**config.mk**
```make
export PLATFORM = asap7
export DESIGN_NAME = iic_arbiter
export DESIGN_NICKNAME = d
export VERILOG_FILES = /design/src/rtl/iic_arbiter.sv
export SDC_FILE = /design/constraint.sdc
export NUM_CORES = 1
export LEC_CHECK = 0
export BUFFER_PORTS_ARGS = -buffer_cell BUFx2_ASAP7_75t_R
export CORE_MARGIN = 1
export CORE_UTILIZATION = 49
export CORNER = WC
export DETAILED_ROUTE_END_ITERATION = 16
export PLACE_DENSITY_LB_ADDON = 0.1
export SYNTH_ARGS = -nofsm -noshare
export SYNTH_HDL_FRONTEND = slang
export SYNTH_SLANG_ARGS = --single-unit
export TNS_END_PERCENT = 10
```
**constraint.sdc**
```tcl
# times in ps, capacitances in fF
create_clock -name clk_i -period 438 [get_ports clk_i]
set_input_delay 0 -clock clk_i [delete_from_list [all_inputs] [get_ports clk_i]]
set_output_delay 0 -clock clk_i [all_outputs]
set_load 1 [all_outputs]
```
**src/rtl/iic_arbiter.sv**
```systemverilog
// iic_arbiter: two-client round-robin front end and transaction sequencer for iic_master.
module iic_arbiter #(
    parameter int unsigned TIMEOUT    = 4096,
    parameter int unsigned RST_CYCLES = 4
) (
    input  logic       clk_i,
    input  logic       rst_i,

    input  logic       req0_i,
    input  logic       rd0_i,
    input  logic [6:0] slv0_i,
    input  logic [7:0] reg0_i,
    input  logic [7:0] dat0_i,
    input  logic       req1_i,
    input  logic       rd1_i,
    input  logic [6:0] slv1_i,
    input  logic [7:0] reg1_i,
    input  logic [7:0] dat1_i,

    output logic       gnt0_o,
    output logic       gnt1_o,
    output logic       done0_o,
    output logic       done1_o,
    output logic       err0_o,
    output logic       err1_o,
    output logic [7:0] rdata_o,
    output logic       busy_o,

    output logic [6:0] m_slv_addr_o,
    output logic [7:0] m_reg_addr_o,
    output logic [7:0] m_data_o,
    output logic       m_wr_o,
    output logic       m_send_o,
    output logic       m_rst_n_o,
    input  logic       m_scl_i,
    input  logic       m_sda_i,
    input  logic [7:0] m_rdata_i
);

    localparam int unsigned SLV_W  = 7;
    localparam int unsigned BYTE_W = 8;
    localparam int unsigned CNT_W  = 16;

    localparam logic [CNT_W-1:0] CNT_MAX  = '1;
    localparam logic [CNT_W-1:0] TO_LAST  = CNT_W'(TIMEOUT - 1);
    localparam logic [CNT_W-1:0] RST_LAST = CNT_W'(RST_CYCLES - 1);

    typedef struct packed {
        logic              rd;
        logic [SLV_W-1:0]  slv;
        logic [BYTE_W-1:0] reg_a;
        logic [BYTE_W-1:0] dat;
    } cmd_t;

    typedef enum logic [2:0] {
        S_IDLE,
        S_LAUNCH,
        S_WAIT_START,
        S_WAIT_STOP,
        S_DONE,
        S_ABORT
    } state_t;

    state_t            state_q, state_d;
    cmd_t              cmd_q, cmd_d;
    cmd_t              cmd0, cmd1;
    logic              owner_q, owner_d;
    logic              last_q, last_d;
    logic [CNT_W-1:0]  cnt_q, cnt_d, cnt_inc;
    logic [BYTE_W-1:0] rdata_q, rdata_d;
    logic [1:0]        gnt_q, gnt_d;
    logic [1:0]        done_q, done_d;
    logic [1:0]        err_q, err_d;
    logic              send_q, send_d;
    logic              busy_q, busy_d;
    logic              mrst_n_q, mrst_n_d;
    logic              scl_q, sda_q;
    logic              win, req_other, load, load_sel;
    logic              start_c, stop_c, timeout_c;

    assign cmd0 = {rd0_i, slv0_i, reg0_i, dat0_i};
    assign cmd1 = {rd1_i, slv1_i, reg1_i, dat1_i};

    // Round-robin pick: on a tie the client not served last wins.
    assign win       = (req0_i & req1_i) ? ~last_q : req1_i;
    assign req_other = owner_q ? req0_i : req1_i;

    // Bus condition detection; scl_q must be high so a simultaneous SCL/SDA rise is not a STOP.
    assign start_c   = m_scl_i & scl_q & ~m_sda_i &  sda_q;
    assign stop_c    = m_scl_i & scl_q &  m_sda_i & ~sda_q;
    assign cnt_inc   = (cnt_q == CNT_MAX) ? cnt_q : cnt_q + CNT_W'(1);
    assign timeout_c = (cnt_q >= TO_LAST);

    // Next-state and next-output logic.
    always_comb begin
        state_d  = state_q;
        cmd_d    = cmd_q;
        owner_d  = owner_q;
        last_d   = last_q;
        cnt_d    = cnt_q;
        rdata_d  = rdata_q;
        send_d   = 1'b0;
        done_d   = 2'b00;
        err_d    = 2'b00;
        gnt_d    = 2'b00;
        load     = 1'b0;
        load_sel = win;

        case (state_q)
            S_IDLE: begin
                if (req0_i | req1_i) begin
                    load     = 1'b1;
                    load_sel = win;
                    state_d  = S_LAUNCH;
                end
            end
            S_LAUNCH: begin
                send_d  = 1'b1;
                cnt_d   = '0;
                state_d = S_WAIT_START;
            end
            S_WAIT_START: begin
                cnt_d = cnt_inc;
                if (start_c) begin
                    state_d = S_WAIT_STOP;
                end else if (timeout_c) begin
                    state_d        = S_ABORT;
                    err_d[owner_q] = 1'b1;
                    last_d         = owner_q;
                    cnt_d          = '0;
                end
            end
            S_WAIT_STOP: begin
                cnt_d = cnt_inc;
                if (stop_c) begin
                    state_d         = S_DONE;
                    done_d[owner_q] = 1'b1;
                    // Master clears its read byte right after STOP, so take the live value.
                    if (cmd_q.rd) begin
                        rdata_d = m_rdata_i;
                    end
                end else if (timeout_c) begin
                    state_d        = S_ABORT;
                    err_d[owner_q] = 1'b1;
                    last_d         = owner_q;
                    cnt_d          = '0;
                end
            end
            S_DONE: begin
                last_d = owner_q;
                // Hand straight over to a waiting other client; the finished one re-arbitrates from IDLE.
                if (req_other) begin
                    load     = 1'b1;
                    load_sel = ~owner_q;
                    state_d  = S_LAUNCH;
                end else begin
                    state_d = S_IDLE;
                end
            end
            S_ABORT: begin
                cnt_d = cnt_inc;
                if (cnt_q >= RST_LAST) begin
                    state_d = S_IDLE;
                end
            end
            default: begin
                state_d = S_IDLE;
            end
        endcase

        if (load) begin
            owner_d = load_sel;
            cmd_d   = load_sel ? cmd1 : cmd0;
        end

        if (state_d != S_IDLE) begin
            gnt_d[owner_d] = 1'b1;
        end
        busy_d   = (state_d != S_IDLE);
        mrst_n_d = (state_d != S_ABORT);
    end

    // State and output registers.
    always_ff @(posedge clk_i) begin
        if (rst_i) begin
            state_q  <= S_IDLE;
            cmd_q    <= '0;
            owner_q  <= 1'b0;
            last_q   <= 1'b1;
            cnt_q    <= '0;
            rdata_q  <= '0;
            gnt_q    <= 2'b00;
            done_q   <= 2'b00;
            err_q    <= 2'b00;
            send_q   <= 1'b0;
            busy_q   <= 1'b0;
            mrst_n_q <= 1'b0;
            scl_q    <= 1'b1;
            sda_q    <= 1'b1;
        end else begin
            state_q  <= state_d;
            cmd_q    <= cmd_d;
            owner_q  <= owner_d;
            last_q   <= last_d;
            cnt_q    <= cnt_d;
            rdata_q  <= rdata_d;
            gnt_q    <= gnt_d;
            done_q   <= done_d;
            err_q    <= err_d;
            send_q   <= send_d;
            busy_q   <= busy_d;
            mrst_n_q <= mrst_n_d;
            scl_q    <= m_scl_i;
            sda_q    <= m_sda_i;
        end
    end

    assign gnt0_o       = gnt_q[0];
    assign gnt1_o       = gnt_q[1];
    assign done0_o      = done_q[0];
    assign done1_o      = done_q[1];
    assign err0_o       = err_q[0];
    assign err1_o       = err_q[1];
    assign rdata_o      = rdata_q;
    assign busy_o       = busy_q;
    assign m_slv_addr_o = cmd_q.slv;
    assign m_reg_addr_o = cmd_q.reg_a;
    assign m_data_o     = cmd_q.dat;
    assign m_wr_o       = cmd_q.rd;
    assign m_send_o     = send_q;
    assign m_rst_n_o    = mrst_n_q;

endmodule

```
==> reports/results.ini, run 1 <==
[floorplanning]
die_area_um2=156
die_y_um=12.5
rows=38
chipWidth_um=12.5
ios=103
core_area_um2=107
initial_core_util=0.503

[detailed_routing]
routed_wl_um=1260
drt_iter0_drc=60
num_vias=4630
route.detailed.drc=0
antenna_left=0
wl_per_cell_um=1.68
via_per_inst=6.17
firstDrtPassIters=3

[logic_synthesis]
synth_common_cells=66 x INVx1, 64 x DFFHQNx1, 61 x AND2x2
netlist_instances=413
synthMostInstantiatedCell=INVx1
yosysWarnings=1
async_flop_share=0
netlist_top_cells_area=DFFHQNx1 35%, OA31x2 13%, AND2x2 9.9%, AOI21x1 6.3%, INVx1 5.3%
synth_area_um2=54.0
synth_top_cell_by_area=DFFHQNx1
yosysSeqAreaShare=0.345
syn_avg_cell_area_um2=0.131
yosysUniqueCellTypes=35
synth.top_cell.area_share=0.345
syn_nets=475
synth-seq-cells=64
ys.flop_type=DFFHQNx1

[worst_setup_path]
r2r_slack_ps=5
rr_startpoint=cnt_q[5]
start_kind=register
crit_start=cnt_q[5]
cp-end-kind=register
cp_data_required_time_ps=535
reg2reg_depth=6
cp-endpoint=cnt_q[14]
critical_path_class=register to register
crit_arrival_ps=530
crit_path_max_fanout=6
r2r_end=cnt_q[14]

[timing]
worst_pin_slew_ps=163
timing_hold_violations_final=0
fin_tns_setup_ps=0
finalSetupViolCount=0
clock.fmax_mhz=2310
rsz0062_at_grt=true
relSlewSlack=0.492
skew_ps=8.88
fin_crit_sh=0.989
post-route-min-period_ps=433
final-max-slew-violation-count=0

[clock_network]
insertion_delay_ps=97
tritoncts=built
htree_levels=3
cts_sinks=64
clkSlewWorstSetupHoldPaths_ps=53
clock-root-buffer=BUFx2
numCtsBuffers=9
clockBufferDepth=2

[final_layout]
antenna_cells=0
final_layout_size_suffix_gt1_frac=0.647
fillers=506
synthToLayoutAreaGrowth_pct=41.5
post-route-cell-area_um2=76.5
utilization=0.712
finalNetCount=732

[grt]
grtUsageTotal=0.0971
grt_max_degree=31
grt_pass1_wl_um=1960
first_global_vias=4491
grt_overflow=0

[worst_hold_path]
min-delay-start=rst_i
worst_hold_path_type=input port to register

[pwr]
peakVddDrop_mv=2.80
power.total_mw=0.382
power_density_mw_per_mm2=4990
leakagePower_nw=981

[placed_design]
io_buffers=102
place_area_um2=63.6
gp_congestion=0.532
dp_hpwl_um=821

[run_status]
status=complete, no violations

[flow_run]
drv_cap=0

[metrics by stage]
stage	worst slack, ps	hold slack (ps)	cells
floorplan	-38.3	17.0	413
CTS	1.54	-41.2	732
global placement	13.8	49.5	592
finish	4.95	5.68	751
global route	-4.90	0.876	751
detailed placement	7.16	50.0	592
[routing by layer]
metal | global-route usage | vias to the layer above | wire (um)
M4 | 0.0335 | 65 | 122
M3 | 0.205 | 263 | 619
M5 | 0.0382 | 0 | 63
M7 | 0 | - | 0
M6 | 0 | 0 | 0
M2 | 0.195 | 2397 | 457
M1 | - | 1905 | -
[area by class of cell]
class	instances	area, um^2	share of cell area
multi-input combinational	250	30.1	0.394
clock buffer	13	1.71	0.0223
sequential	64	18.7	0.244
tap	76	2.22	0.0290
clock inverter	3	0.306	0.00400
inverter	66	2.89	0.0377
timing repair buffer	279	20.6	0.269
[placed cells by master, fill, tap and decap left out, types with 3 or more instances in the layout]
master,count
OR2x2,7
BUFx2,280
AND2x2,61
OR4x1,6
AOI21x1,29
OA211x2,15
NAND2x1,13
OA31x2,33
INVx5,3
DFFHQNx1,64
OA22x2,3
OA21x2,11
BUFx3,5
AND4x1,6
INVx1,66
BUFx10,3
OR3x1,10
NOR2x1,6
NOR3x1,5
OAI21x1,5
XNOR2x2,5
AND3x1,14
[power by group]
part | internal, mW | switching [mW]
Combinational | 0.0584 | 0.0473
Clock | 0.0602 | 0.0544
Sequential | 0.152 | 0.00804
[registers in the layout, indices dropped and copies added (netlist names), 3 cells and up]
name / flops
m_reg_addr_o: 8
rdata_o: 8
cnt_q: 16
m_slv_addr_o: 7
state_q: 3
m_data_o: 8
[worst min-delay path by stage]
stage / end / slack (ps) / cells past startpoint
floorplan: scl_q / 17 / 1
global route: cnt_q[6] / 0.9 / 4
finish: cnt_q[6] / 6 / 4
global placement: scl_q / 49 / 2
detailed placement: scl_q / 50 / 2
CTS: m_reg_addr_o[1] / -41 / 3
[cell families after synthesis]
logic type | after synthesis | share of synthesized area
and+or+nand+nor | 136 | 0.236
AOI/OAI and AO/OA | 107 | 0.299
buffers and inverters | 101 | 0.106
DFF | 64 | 0.345
xor gates and xnor gates | 5 | 0.0148
[timing repair]
| item | CTS | global route |
|---|---|---|
| hold buffers | 123 | 10 |
| resized for setup | 0 | 2 |
| setup buffers | 0 | 8 |
| setup endpoints to repair | 1 | 29 |
| endpoints found under the hold margin | 38 | 8 |
| pin swaps | 1 | 4 |
| gates cloned | 1 | 1 |
[critical path: stages (launching register included)]
cell and delay (ps):
DFFHQNx1 90, OR4x1 77, OR3x2 59, AO222x2 85, BUFx2 42, OA21x2 36
AO32x1 44
Power figures use the tool's default switching activity.
==> run 2: changes to the inputs <==
--- a/config.mk
+++ b/config.mk
@@ -7,7 +7,7 @@
 export LEC_CHECK = 0
 export BUFFER_PORTS_ARGS = -buffer_cell BUFx2_ASAP7_75t_R
 export CORE_MARGIN = 1
-export CORE_UTILIZATION = 49
+export CORE_UTILIZATION = 50
 export CORNER = WC
 export DETAILED_ROUTE_END_ITERATION = 16
 export PLACE_DENSITY_LB_ADDON = 0.1
==> constraint.sdc (replaced) <==
# times in ps, capacitances in fF
create_clock -name clk_i -period 480 [get_ports clk_i]
set_input_delay 0 -clock clk_i [delete_from_list [all_inputs] [get_ports clk_i]]
set_output_delay 0 -clock clk_i [all_outputs]
set_load 1 [all_outputs]
==> run 2 against run 1 <==
Die area down 1.7%. Wire length down 12%. Core utilization down 1.5 points. Combinational power down 9%. Largest cell class unchanged. Largest power group unchanged.
==> reports/results.ini, run 2 (same netlist as run 1, synthesis figures left out) <==
[final_layout]
seqCellArea_um2=18.7  ; unchanged
synthToLayoutAreaGrowth_pct=37.2
antenna_cells=0  ; unchanged
largest-register=cnt_q
finalNetCount=708  ; -3.3%
fillers=583  ; +15%
fin_cells=727  ; -3.2%
layout_common_cells=264 x BUFx2, 66 x INVx1, 64 x DFFHQNx1, 61 x AND2x2, 31 x OA31x2
largest_reg_flops=16  ; unchanged
utilization=0.697  ; -0.0145
final_layout_size_suffix_gt1_frac=0.633  ; -0.0145
final_common_cell=BUFx2
multiInputGateArea_um2=29.7  ; -1.5%

[timing]
skew_ps=9.29  ; +0.408 ps
worst_pin_slew_ps=210  ; +47.3 ps
clock.fmax_mhz=2090  ; -9.4%
holdWs_ps=12.9  ; +7.21 ps
post-route-min-period_ps=478  ; +44.9 ps
relSlewSlack=0.344  ; -0.148
finalSetupViolCount=0  ; unchanged
fin_ws_ps=2.03  ; -2.92 ps
fin_crit_sh=0.996  ; +0.00708
final-max-slew-violation-count=0  ; unchanged
timing_hold_violations_final=0  ; unchanged

[grt]
first_global_vias=4378  ; -2.5%
grt_max_degree=49  ; +58%
grt_overflow=0  ; unchanged
grtUsageTotal=0.0914  ; -0.00573
grt_pass1_wl_um=1840  ; -6.0%

[worst_setup_path]
timing.critical_path.mode_cell=BUFx2
reg2reg_depth=7  ; +1
crit_arrival_ps=551  ; +21 ps
crit_chain=BUFx2, OA21x2, OR2x2, NAND3x1, BUFx8, OA31x2, BUFx2
critPathBufInv=3  ; +2
rr_startpoint=state_q[2]
crit_path_max_fanout=48  ; +42
crit_family=buffers and inverters
crit_path_max_incr_delay_ps=97  ; +7 ps
r2r_end=m_wr_o
cp.depth=7  ; +1
start_kind=register
crit_slowest_cell=DFFHQNx1
r2r_slack_ps=2  ; -3 ps
cp-end-kind=register
critical_path_class=register to register
cp_data_required_time_ps=553  ; +18 ps

[pwr]
leakagePower_nw=956  ; -2.6%
power.total_mw=0.340  ; -11%
peakVddDrop_mv=2.12  ; -24%
power_density_mw_per_mm2=4580  ; -8.1%

[detailed_routing]
antenna_left=0  ; unchanged
firstDrtPassIters=3  ; unchanged
route.detailed.drc=0  ; unchanged
num_vias=4369  ; -5.6%
routed_wl_um=1110  ; -12%
wl_per_cell_um=1.53  ; -8.8%
wl_m3_um=551  ; -11%
m2_length_um=426  ; -6.8%
drt_iter0_drc=134  ; +120%
dr_wl_m4_um=76  ; -38%
via_per_inst=6.01  ; -2.5%

[floorplanning]
initial_core_util=0.508  ; +0.00524
core_area_um2=106  ; -1.0%
rows=38  ; unchanged
ios=103  ; unchanged
die_area_um2=154  ; -1.7%
chipWidth_um=12.4  ; -0.85%
die_y_um=12.4  ; -0.85%

[clock_network]
cts_sinks=64  ; unchanged
numCtsBuffers=9  ; unchanged
htree_levels=3  ; unchanged
tritoncts=built
clock-root-buffer=BUFx2
clkSlewWorstSetupHoldPaths_ps=51  ; -2 ps
insertion_delay_ps=95  ; -2 ps
clockBufferDepth=2  ; unchanged

[placed_design]
io_buffers=102  ; unchanged
dp_slack_ps=25.1  ; +17.9 ps
dp_hpwl_um=756  ; -7.8%
gp_congestion=0.559  ; +5.2%
dp_cells=580  ; -2.0%

[worst_hold_path]
worst_hold_path_type=input port to register
whs_path_depth=5  ; +1
holdPathEnd=owner_q
min-delay-start=req0_i

[run_status]
status=complete, no violations

[flow_run]
drv_cap=0  ; unchanged

-- run 2: changes by cell type in the layout (fill, tap and decap cells not counted), sizes merged --
cell	change
BUF	-21
OA31	-2
INV	-1
-- run 2: layout make-up --
class                   instances  area share
repair buffers                257       0.254
multi-input cells             248       0.400
flip-flops and latches         64       0.252
clock buffers                  14      0.0228
clock inverters                 2     0.00236
inverters                      66      0.0389
well taps                      76      0.0299
-- run 2: per-layer routing --
layer  track usage  vias to the layer above
M1               -                     1851
M2           0.188                     2275
M3           0.187                      172
M4          0.0329                       69
M5          0.0403                        2
M6               0                        0
M7               0                        -
-- run 2: tightest hold or removal path, stage by stage --
cell and delay (ps):
BUFx2 21, BUFx2 29, INVx1 20, OA21x2 39, AND2x2 28
-- run 2: power by group --
group          internal (mW)  switching, mW  leakage, nW
combinational         0.0543         0.0418          750
clock                 0.0510         0.0456         32.5
sequential             0.139        0.00728          174
total                  0.244         0.0947          956
-- run 2: how the worst max path moves through the flow --
stage                from               to  slack [ps]
2_1_floorplan    cnt_q[0]        cnt_q[12]           2
3_3_place_gp     cnt_q[1]         cnt_q[7]          33
3_5_place_dp     cnt_q[1]         cnt_q[7]          25
4_1_cts           owner_q  m_slv_addr_o[6]           9
5_1_grt        state_q[0]  m_reg_addr_o[5]          -2
6_report       state_q[2]           m_wr_o           2
-- run 2: stage by stage --
step           setup TNS, ps  cell area (um^2)
3_5_place_dp               0              62.7
4_1_cts                    0              73.3
5_1_grt                -7.06              74.2
6_report                   0              74.2
2_1_floorplan              0              54.0
3_3_place_gp               0              62.7
-- run 2: timing repair --
action | 4_1_cts | 5_1_grt
setup buffers | 0 | 1
gates resized for setup | 0 | 1
hold buffers | 120 | 10
endpoints found under the setup margin | 0 | 24
hold endpoints to repair | 41 | 10
==> run 3: changes to the inputs <==
--- a/config.mk
+++ b/config.mk
@@ -6,8 +6,10 @@
 export NUM_CORES = 1
 export LEC_CHECK = 0
 export BUFFER_PORTS_ARGS = -buffer_cell BUFx2_ASAP7_75t_R
+export CELL_PAD_IN_SITES_DETAIL_PLACEMENT = 1
+export CELL_PAD_IN_SITES_GLOBAL_PLACEMENT = 2
 export CORE_MARGIN = 1
-export CORE_UTILIZATION = 50
+export CORE_UTILIZATION = 35
 export CORNER = WC
 export DETAILED_ROUTE_END_ITERATION = 16
 export PLACE_DENSITY_LB_ADDON = 0.1
==> constraint.sdc (replaced) <==
# times in ps, capacitances in fF
create_clock -name clk_i -period 480 [get_ports clk_i]
set_input_delay 0 -clock clk_i [delete_from_list [all_inputs] [get_ports clk_i]]
set_output_delay 0 -clock clk_i [all_outputs]
set_load 10 [all_outputs]
==> run 3 against run 2 <==
Register-to-register slack better by 18 ps. Critical endpoint is now m_reg_addr_o[2]. Design area up 1.7%. Flip-flop and latch count unchanged. Combinational power up 35%. Non-clock buffer count up 2. Critical path type unchanged.
==> reports/results.ini, run 3 (same netlist as run 1, synthesis figures left out) <==
[run_status]
status=complete, no violations

[worst_setup_path]
critPathBufInv=3  ; unchanged
critical_path_class=register to register
cp_data_required_time_ps=553  ; about the same
crit_slowest_cell=DFFHQNx1
crit_path_max_fanout=19  ; -60%
cp-end-kind=register
crit_chain=BUFx3, OA21x2, OR2x2, NAND3x1, BUFx3, OA31x2, BUFx2
crit_family=buffers and inverters
timing.critical_path.mode_cell=BUFx3
crit_path_max_incr_delay_ps=108  ; +10 ps
crit_arrival_ps=533  ; -19 ps
rr_startpoint=state_q[2]
start_kind=register
reg2reg_depth=7  ; unchanged
r2r_end=m_reg_addr_o[2]
r2r_slack_ps=20  ; +18 ps

[detailed_routing]
drt_iter0_drc=63  ; -53%
antenna_left=0  ; unchanged
num_vias=4425  ; +1.3%
wl_per_cell_um=1.75  ; +14%
firstDrtPassIters=3  ; unchanged
via_per_inst=5.96  ; -0.90%
route.detailed.drc=0  ; unchanged
routed_wl_um=1300  ; +17%

[grt]
grt_max_degree=31  ; -37%
grt_pass1_wl_um=2090  ; +13%
grt_overflow=0  ; unchanged
first_global_vias=4652  ; +6.3%
grtUsageTotal=0.0784  ; -0.0130

[placed_design]
io_buffers=102  ; unchanged
dp_hpwl_um=897  ; +19%
gp_congestion=0.539  ; -3.7%

[clock_network]
clock-root-buffer=BUFx4
htree_levels=3  ; unchanged
clockBufferDepth=2  ; unchanged
tritoncts=built
numCtsBuffers=9  ; unchanged
cts_sinks=64  ; unchanged
insertion_delay_ps=92  ; -4 ps
clkSlewWorstSetupHoldPaths_ps=35  ; -16 ps

[timing]
post-route-min-period_ps=460  ; -18.1 ps
fin_crit_sh=0.958  ; -0.0376
timing_hold_violations_final=0  ; unchanged
worst_pin_slew_ps=202  ; -7.92 ps
relSlewSlack=0.369  ; +0.0247
skew_ps=6.29  ; -3.00 ps
clock.fmax_mhz=2170  ; +3.9%
final-max-slew-violation-count=0  ; unchanged
finalSetupViolCount=0  ; unchanged
fin_tns_setup_ps=0  ; unchanged

[final_layout]
layout_common_cells=254 x BUFx2, 66 x INVx1, 64 x DFFHQNx1, 61 x AND2x2, 32 x OA31x2
final_common_cell=BUFx2
largest-register=cnt_q
finalNetCount=711  ; +0.42%
largest_reg_flops=16  ; unchanged
antenna_cells=0  ; unchanged
synthToLayoutAreaGrowth_pct=39.5
final_layout_size_suffix_gt1_frac=0.634  ; +0.00112

[floorplanning]
rows=45  ; +18%
die_area_um2=208  ; +35%
chipWidth_um=14.4  ; +16%
core_area_um2=150  ; +41%
die_y_um=14.4  ; +16%
initial_core_util=0.360  ; -0.148
ios=103  ; unchanged

[pwr]
power_density_mw_per_mm2=5280  ; +15%
leakagePower_nw=968  ; +1.3%
peakVddDrop_mv=2.08  ; -1.9%
power.total_mw=0.398  ; +17%

[flow_run]
drv_cap=0  ; unchanged

[worst_hold_path]
holdPathEnd=m_send_o
worst_hold_path_type=input port to register
min-delay-start=rst_i
whs_path_depth=4  ; -1

==> run 3: cell count changes in the layout (fill, tap and decap cells not counted) <==
| cell | change |
|---|---|
| BUFx4 | +9 |
| BUFx6f | +1 |
| BUFx4f | -1 |
| OA31x2 | +1 |
| BUFx8 | -1 |
| BUFx3 | +2 |
| BUFx2 | -10 |
| INVx5 | -1 |
| INVx3 | +1 |
| BUFx24 | +1 |
==> run 3: routing by layer <==
metal	routed length, um	track usage
M7	0	0
M6	0	0
M5	73	0.0379
M4	69	0.0234
M3	655	0.164
M2	501	0.156
==> run 3: area by class of cell <==
cell class	count	area, um^2
Sequential cell	64	18.7
Timing Repair Buffer	259	19.0
Tap cell	90	2.62
Multi-Input combinational cell	249	29.9
Clock buffer	13	2.20
Fill cell	1092	74.8
Clock inverter	2	0.146
Inverter	66	2.89
==> run 3: worst max path at each step <==
stage / to / slack (ps) / start / cells past startpoint
after floorplan: cnt_q[12] / 2 / cnt_q[0] / 7
after global placement: m_data_o[7] / 41 / state_q[2] / 6
after detailed placement: cnt_q[13] / 36 / cnt_q[11] / 6
after CTS: m_data_o[7] / 12 / state_q[2] / 7
after global routing: m_data_o[6] / -0.07 / state_q[2] / 8
final: m_reg_addr_o[2] / 20 / state_q[2] / 7
==> run 3: repair_timing <==
action	in CTS	in global routing
hold buffers	120	2
hold endpoints to repair	40	2
setup buffers	0	4
endpoints found under the setup margin	0	20
gates resized for setup	0	1
==> run 3: power by group <==
group	switching (mW)	leakage, nW	internal, mW	total (mW)
clock network	0.0467	45.3	0.0739	0.121
logic	0.0739	749	0.0560	0.131
registers	0.00725	174	0.140	0.147
total	0.128	968	0.270	0.398
==> run 3: worst register-to-register path, delay by kind of cell, from the launching register on <==
kind	cells	stage delay (ps)
AOI/OAI and AO/OA	2	114
DFF	1	108
and+or+nand+nor	2	66
buffers and inverters	3	153
==> run 3: stage by stage <==
step | cell area, um^2 | util | hold WS [ps] | cells | worst slack (ps)
4_1_cts | 74.7 | 0.497 | 2.82 | 736 | 12.4
2_1_floorplan | 54.0 | - | 17.0 | 413 | 2.49
6_report | 75.4 | 0.502 | 2.46 | 743 | 20.1
5_1_grt | 75.4 | 0.502 | 0.716 | 743 | -0.0669
3_3_place_gp | 63.6 | 0.424 | 49.8 | 601 | 40.6
3_5_place_dp | 63.6 | 0.424 | 50.6 | 601 | 36.1
